--- src/rtl/dotp_if.sv ---
// ---------------------------------------------------------------------------
// dotp_if
// Bundles the command, operand, MAC and result signals of the dot-product
// sequencer so they can be passed as a single port.
//
// Signals:
//   start, len, bias          command strobe, vector length, bias
//   busy                      sequencer not idle
//   op_valid, op_ready        operand pair handshake
//   op_a, op_b                operand pair
//   mac_a, mac_b, mac_acc_in  drive into the shared MAC pipeline
//   mac_acc_out               registered output of the MAC
//   res_valid, res_ready      result handshake
//   res_data, res_ovf         128-bit result and sticky saturation flag
//
// Modports:
//   slave   the dotp_seq view
//   master  the surrounding logic (operand fetch, MAC, result consumer)
// ---------------------------------------------------------------------------
interface dotp_if #(
    parameter int LEN_W = 16
);
    logic             start;
    logic [LEN_W-1:0] len;
    logic [63:0]      bias;
    logic             busy;
    logic             op_valid;
    logic             op_ready;
    logic [63:0]      op_a;
    logic [63:0]      op_b;
    logic [63:0]      mac_a;
    logic [63:0]      mac_b;
    logic [63:0]      mac_acc_in;
    logic [127:0]     mac_acc_out;
    logic             res_valid;
    logic             res_ready;
    logic [127:0]     res_data;
    logic             res_ovf;

    modport slave (
        input  start, len, bias, op_valid, op_a, op_b, mac_acc_out, res_ready,
        output busy, op_ready, mac_a, mac_b, mac_acc_in, res_valid, res_data, res_ovf
    );

    modport master (
        output start, len, bias, op_valid, op_a, op_b, mac_acc_out, res_ready,
        input  busy, op_ready, mac_a, mac_b, mac_acc_in, res_valid, res_data, res_ovf
    );
endinterface

--- src/rtl/dotp_seq.sv ---
// ---------------------------------------------------------------------------
// dotp_seq
// Dot-product sequencer in front of a shared 64x64 MAC pipeline. A start
// command latches a vector length and a 64-bit bias, operand pairs are issued
// to the MAC one per cycle, and each issue carries a tag down a shadow
// pipeline so the returning MAC outputs can be summed into a 128-bit result.
//
// Ports:
//   clk   rising-edge clock
//   rst   asynchronous, active-high reset
//   bus   dotp_if.slave (command, operands, MAC side, result side)
//
// Parameters:
//   LEN_W    width of the vector length
//   MAC_LAT  register stages in the attached MAC (a/b sampled to acc_out)
//
// Build option:
//   DOTP_SAT_EN  when defined the accumulator saturates at 2^128-1 and
//                res_ovf records a carry out; otherwise the sum wraps and
//                res_ovf stays 0.
// ---------------------------------------------------------------------------
module dotp_seq #(
    parameter int LEN_W   = 16,
    parameter int MAC_LAT = 3
) (
    input logic   clk,
    input logic   rst,
    dotp_if.slave bus
);

    localparam logic [1:0] S_IDLE  = 2'd0;
    localparam logic [1:0] S_RUN   = 2'd1;
    localparam logic [1:0] S_DRAIN = 2'd2;
    localparam logic [1:0] S_DONE  = 2'd3;

    logic [1:0]       r_state;
    logic [LEN_W-1:0] r_remaining;
    logic [63:0]      r_bias;
    logic [63:0]      r_mac_a;
    logic [63:0]      r_mac_b;
    logic [127:0]     r_acc;
    logic             r_ovf;
    logic             r_first_pending;
    // Stage 0 lines up with mac_a/mac_b, stage 1 with the product register,
    // stage MAC_LAT with acc_out.
    logic [MAC_LAT:0] r_tag_valid;
    logic [MAC_LAT:0] r_tag_first;

    logic             w_hs;
    logic             w_last;
    logic             w_pipe_empty;
    logic [127:0]     w_acc_next;
    logic             w_carry;

    assign w_hs         = (r_state == S_RUN) && bus.op_valid;
    assign w_last       = w_hs && (r_remaining == LEN_W'(1));
    // The acc_out stage is excluded: its add lands on the same edge that
    // leaves DRAIN, so the result is complete on entry to DONE.
    assign w_pipe_empty = ~|r_tag_valid[MAC_LAT-1:0];

`ifdef DOTP_SAT_EN
    logic [128:0] w_sum;
    assign w_sum      = {1'b0, r_acc} + {1'b0, bus.mac_acc_out};
    assign w_carry    = w_sum[128];
    assign w_acc_next = w_sum[128] ? {128{1'b1}} : w_sum[127:0];
`else
    assign w_carry    = 1'b0;
    assign w_acc_next = r_acc + bus.mac_acc_out;
`endif

    // Control FSM, command latching and accumulation of returned MAC values.
    always_ff @(posedge clk or posedge rst) begin
        if (rst) begin
            r_state         <= S_IDLE;
            r_remaining     <= '0;
            r_bias          <= '0;
            r_acc           <= '0;
            r_ovf           <= 1'b0;
            r_first_pending <= 1'b0;
        end else begin
            if (r_tag_valid[MAC_LAT]) begin
                r_acc <= w_acc_next;
                if (w_carry) begin
                    r_ovf <= 1'b1;
                end
            end
            case (r_state)
                S_IDLE: begin
                    if (bus.start) begin
                        r_bias <= bus.bias;
                        r_ovf  <= 1'b0;
                        if (bus.len == '0) begin
                            // Empty vector: the result is just the bias.
                            r_acc   <= {64'd0, bus.bias};
                            r_state <= S_DONE;
                        end else begin
                            r_acc           <= '0;
                            r_remaining     <= bus.len;
                            r_first_pending <= 1'b1;
                            r_state         <= S_RUN;
                        end
                    end
                end
                S_RUN: begin
                    if (w_hs) begin
                        r_remaining     <= r_remaining - LEN_W'(1);
                        r_first_pending <= 1'b0;
                        if (w_last) begin
                            r_state <= S_DRAIN;
                        end
                    end
                end
                S_DRAIN: begin
                    if (w_pipe_empty) begin
                        r_state <= S_DONE;
                    end
                end
                default: begin
                    if (bus.res_ready) begin
                        r_state <= S_IDLE;
                    end
                end
            endcase
        end
    end

    // Operand issue registers and the tag pipeline that shadows the MAC.
    // Bubbles issue zeros with an invalid tag so they are never summed.
    always_ff @(posedge clk or posedge rst) begin
        if (rst) begin
            r_mac_a     <= '0;
            r_mac_b     <= '0;
            r_tag_valid <= '0;
            r_tag_first <= '0;
        end else begin
            r_mac_a     <= w_hs ? bus.op_a : 64'd0;
            r_mac_b     <= w_hs ? bus.op_b : 64'd0;
            r_tag_valid <= {r_tag_valid[MAC_LAT-1:0], w_hs};
            r_tag_first <= {r_tag_first[MAC_LAT-1:0], w_hs && r_first_pending};
        end
    end

    assign bus.busy       = (r_state != S_IDLE);
    assign bus.op_ready   = (r_state == S_RUN);
    assign bus.mac_a      = r_mac_a;
    assign bus.mac_b      = r_mac_b;
    // The bias joins the add stage alongside the product of the first pair.
    assign bus.mac_acc_in = r_tag_first[1] ? r_bias : 64'd0;
    assign bus.res_valid  = (r_state == S_DONE);
    assign bus.res_data   = r_acc;
    assign bus.res_ovf    = r_ovf;

endmodule

--- src/flat_wrapper.sv ---
// flat-port wrapper written by rule: the top's interface ports become plain ports
module dotp_seq_flat 
#(
    parameter int LEN_W   = 16,
    parameter int MAC_LAT = 3
)
  (clk, rst, bus_start, bus_len, bus_bias, bus_op_valid, bus_op_a, bus_op_b, bus_mac_acc_out, bus_res_ready, bus_busy, bus_op_ready, bus_mac_a, bus_mac_b, bus_mac_acc_in, bus_res_valid, bus_res_data, bus_res_ovf);
  dotp_if #(.LEN_W(LEN_W)) bus_i ();
  input logic clk;
  input logic rst;
  input wire logic [$bits(bus_i.start)-1:0] bus_start;
  input wire logic [$bits(bus_i.len)-1:0] bus_len;
  input wire logic [$bits(bus_i.bias)-1:0] bus_bias;
  input wire logic [$bits(bus_i.op_valid)-1:0] bus_op_valid;
  input wire logic [$bits(bus_i.op_a)-1:0] bus_op_a;
  input wire logic [$bits(bus_i.op_b)-1:0] bus_op_b;
  input wire logic [$bits(bus_i.mac_acc_out)-1:0] bus_mac_acc_out;
  input wire logic [$bits(bus_i.res_ready)-1:0] bus_res_ready;
  output wire logic [$bits(bus_i.busy)-1:0] bus_busy;
  output wire logic [$bits(bus_i.op_ready)-1:0] bus_op_ready;
  output wire logic [$bits(bus_i.mac_a)-1:0] bus_mac_a;
  output wire logic [$bits(bus_i.mac_b)-1:0] bus_mac_b;
  output wire logic [$bits(bus_i.mac_acc_in)-1:0] bus_mac_acc_in;
  output wire logic [$bits(bus_i.res_valid)-1:0] bus_res_valid;
  output wire logic [$bits(bus_i.res_data)-1:0] bus_res_data;
  output wire logic [$bits(bus_i.res_ovf)-1:0] bus_res_ovf;
  assign bus_i.start = bus_start;
  assign bus_i.len = bus_len;
  assign bus_i.bias = bus_bias;
  assign bus_i.op_valid = bus_op_valid;
  assign bus_i.op_a = bus_op_a;
  assign bus_i.op_b = bus_op_b;
  assign bus_i.mac_acc_out = bus_mac_acc_out;
  assign bus_i.res_ready = bus_res_ready;
  assign bus_busy = bus_i.busy;
  assign bus_op_ready = bus_i.op_ready;
  assign bus_mac_a = bus_i.mac_a;
  assign bus_mac_b = bus_i.mac_b;
  assign bus_mac_acc_in = bus_i.mac_acc_in;
  assign bus_res_valid = bus_i.res_valid;
  assign bus_res_data = bus_i.res_data;
  assign bus_res_ovf = bus_i.res_ovf;
  dotp_seq #(.LEN_W(LEN_W), .MAC_LAT(MAC_LAT)) u_core (.clk(clk), .rst(rst), .bus(bus_i));
endmodule
--- config.mk ---
export PLATFORM = ihp-sg13g2
export DESIGN_NAME = dotp_seq_flat
export DESIGN_NICKNAME = d
export VERILOG_FILES = /design/src/rtl/dotp_if.sv /design/src/rtl/dotp_seq.sv /design/src/flat_wrapper.sv
export SDC_FILE = /design/constraint.sdc
export NUM_CORES = 1
export LEC_CHECK = 0
export ABC_AREA = 1
export ABC_CLOCK_PERIOD_IN_PS = 9290
export BUFFER_PORTS_ARGS = -buffer_cell sg13g2_buf_2
export CAP_MARGIN = 20
export CORE_MARGIN = 30
export CORE_UTILIZATION = 55
export CTS_CLUSTER_DIAMETER = 150
export DETAILED_ROUTE_END_ITERATION = 8
export PLACE_DENSITY = 0.84
export SYNTH_ARGS = -nofsm -noshare
export SYNTH_HDL_FRONTEND = slang
export SYNTH_SLANG_ARGS = --single-unit
--- constraint.sdc ---
create_clock -name clk -period 9.29 [get_ports clk]
set_clock_uncertainty 0.15 [all_clocks]
set_input_delay 0.4645 -clock clk [delete_from_list [all_inputs] [get_ports clk]]
set_output_delay 0.4645 -clock clk [all_outputs]
set_load 0.05 [all_outputs]
==> results by group <==
Timing
  – Slew HR: around 77%
  – Max Fclk: about 260 MHz
  – Fin Setup TNS: 0 ns
  – Max-slew violation count: 0
  – Final WS setup: between 5 and 6 ns
  – Final Cycle Share: between 40% and 50%
  – Pins over their fanout limit: 0
  – Minimum clock period: slightly below 4 ns
  – Slew @ Worst Pin: about 0.57 ns
  – RSZ-0062 raised after global routing: no
  – Final hold violations: 0
  – Final setup vio count: 0

Cells and area
  – Layout fillers: 3,534
  – ANT cells: 0
  – Most frequent cells in the layout: buf_2 (663), inv_1 (540), nor2_1 (441)
  – Ratio of cells with drive above 1 in the final layout: a little under a quarter
  – Commonest non-fill, non-tap cell in the layout: buf_2
  – Area growth syn-to-layout: 22.6%
  – Multi-input logic area: ~0.019 sq mm
  – Register area: 0.0169 sq mm
  – # nets final: slightly above 4,000

Floorplanning
  – Initial Utilization: about 56%
  – Die height: between 300 and 400 um
  – Die X: 327 um
  – Row count: 70
  – Die area: roughly 0.11 sq mm
  – IO Count: 665
  – Core Box Area: slightly above 0.07 sq mm
  – # Taps: 0

Critical path
  – Critical path endpoint category: register
  – Worst R2R Start: u_core.bus.res_data[0]
  – CP Class: register to register
  – Worst path slowest cell: o21ai_1
  – Worst Path Arrival: 3.96 ns
  – Maximum net fanout on the critical path: 5
  – Crit path from: u_core.bus.res_data[0]
  – Worst Setup Start Kind: register
  – Cell mode on critical path: nand2_2
  – Critical Path RT: slightly above 9 ns
  – Worst stage delay on the critical path: about 0.25 ns

Route
  – DR iter-0 viols: about 1,500
  – Vias: between 20,000 and 25,000
  – Via density: 5.92
  – Metal2 Wirelength: ~57,000 um
  – First-pass detailed-route iteration total: 5
  – Metal3 wire len: 54,800 um
  – Metal4 WL: 6420 um
  – WL final: 118,000 um
  – Post-route ant nets: 0
  – Avg WL per Cell: around 31 um
  – Drc violations: 0

Power and ir drop
  – Leakage power: roughly 1700 nW
  – Flop pwr share: 41.5%
  – Sw Share: between 30% and 40%
  – Clk pwr share: between 10% and 20%
  – PwrDens: roughly 150 mW/mm^2
  – Worst VDD drop: approximately 4 mV
  – Int Pwr: 0.00444 W
  – Net switching power: approximately 0.0027 W
  – Total power: 0.00710 W
  – Combinational power share: between 40% and 50%

Clock network
  – Bufs on Longest Clock Path: 3
  – Number of gates resized after CTS: 0
  – Clock Latency Late Sink: 0.35 ns
  – Htree depth: 3
  – CTS Root Cell: buf_8
  – Cts bufs inserted: 53
  – CTS tree: done
  – Clock-pin slew on the worst setup and hold paths: ~0.030 ns
  – Sink Count: between 300 and 400
  – Post-CTS setup buffer count: 0
  – CTS Hold Bufs: 0

Min path
  – HP Start: u_core.r_tag_first[0]
  – Worst hold path class: register to register

GRT
  – First-pass GRT wire length: 168,000 um
  – Largest net degree at the start of global routing: 9
  – Number of global-route vias before repair: 22,153
  – Total GRT Usage: 13.8%
  – Total grt overflow: 0
  – Initial antenna violation count: 0

Placement
  – Final GP Congestion: around 0.66
  – Dpl hpwl: about 99,000 um
  – Setup WS pre-CTS: a little over 5 ns
  – I/O Buffers: approximately 660

Yosys
  – Syn_area_per_cell: ~13 sq um
  – Seq/Total Area, Yosys: around 43%
  – Warnings from Yosys: 1
  – Yosys reg bits: roughly 350
  – Netlist cell types: 34
  – Cell Area, Synth: 0.0392 sq mm
  – Syn_nets: 3,348
  – Cells after Synth: between 3,000 and 4,000

Job
  – Max cap viols: 0

Status
  – Outcome: complete, no violations
flip-flops by register name (all words and copies together) (netlist names):
name / count
u_core.r_tag_first: 2
u_core.r_state: 2
u_core.r_first_pending: 1
u_core.bus.mac_b: 64
u_core.r_bias: 64
u_core.bus.mac_a: 64
u_core.r_tag_valid: 4
u_core.r_remaining: 16
u_core.bus.res_data: 128
Yosys cell counts:
cell type,instances,area [sq um]
nor4_1,6,65.3
nand2_1,342,2480
xor2_1,2,29.0
inv_4,2,21.8
nand3_1,36,327
buf_16,1,45.4
or2_1,3,27.2
dfrbpq_1,345,16900
a21o_1,69,876
a22oi_1,63,683
inv_2,6,43.5
o21ai_1,241,2190
nand2b_1,14,127
nor2_2,5,54.4
a21oi_2,1,14.5
nand2b_2,8,116
buf_1,70,508
nor2b_1,170,1540
nor2_1,441,3200
buf_8,5,118
a21oi_1,315,2860
and2_1,35,318
or2_2,3,32.7
nand2_2,156,1700
buf_2,4,36.3
dlygate4sd2_1,1,14.5
tielo,1,7.26
a221oi_1,4,58.1
xnor2_1,35,508
inv_1,539,2930
nand4_1,5,54.4
nor3_1,14,127
mux2_1,62,1120
nand3b_1,3,38.1
per-layer routing:
metal | global-route usage [%] | share of wire (%) | vias to the layer above
Metal2 | 32.1 | 48 | 10404
Metal3 | 23.3 | 46 | 795
Metal4 | 0.894 | 5.4 | 6
Metal1 | - | - | 11310
Metal5 | 0 | 0.055 | -
path summary, 6_finish.rpt:
| path | endpoint | slack [ns] | depth (start not counted) |
|---|---|---|---|
| worst max-delay path | u_core.bus.res_data[120] | 5.40 | 50 |
| worst min-delay path | u_core.r_tag_first[1] | 0.04 | 0 |
| worst max register to register | u_core.bus.res_data[120] | 5.40 | 50 |
| worst min register to register | u_core.r_tag_first[1] | 0.04 | 0 |
| max in group asynchronous | u_core.bus.mac_b[25] | 7.06 | 8 |
| min in group asynchronous | u_core.bus.res_data[81] | 0.33 | 2 |
worst max-delay path, delay by kind of cell, from the launching register on:
| family | cells | cell delay, ns |
|---|---|---|
| and+or+nand+nor | 45 | 2.71 |
| AOI/OAI and AO/OA | 4 | 0.60 |
| xor gates and xnor gates | 1 | 0.10 |
| DFF | 1 | 0.22 |
power by group through the flow:
stage | clock network (W) | registers (W) | logic [W]
global placement | 0 | 0.00294 | 0.00278
detailed placement | 0 | 0.00295 | 0.00282
floorplan | 0 | 0.00340 | 0.00155
global route | 0.00134 | 0.00298 | 0.00310
CTS | 0.00129 | 0.00294 | 0.00284
finish | 0.00129 | 0.00294 | 0.00286
metrics by stage:
stage / area, sq um / utilization [%] / cells / hold slack [ns]
global placement: 45600 / 64.7 / 3742 / 0.0344
floorplan: 39200 / - / 3007 / 0.0336
finish: 48000 / 68.1 / 3801 / 0.0422
detailed placement: 45600 / 64.7 / 3742 / 0.0342
global route: 48000 / 68.1 / 3801 / 0.0558
CTS: 48000 / 68.1 / 3801 / 0.0417
cell families after synthesis:
logic type,Yosys count,synth area share [%]
simple gates,1241,26.1
compound gates,693,17.0
buf+inv,628,9.50
flops,345,43.1
mux,62,2.87
xor+xnor,37,1.37
other cells,1,0.0185
final cells by class:
class | instances | area share (%)
Clock buffer | 58 | 5.07
Multi-Input combinational cell | 2033 | 38.6
Clock inverter | 1 | 0.0113
Tie cell | 1 | 0.0151
Inverter | 547 | 6.25
Sequential cell | 345 | 35.2
Timing Repair Buffer | 816 | 14.8
(Power assumes the default switching activity.)
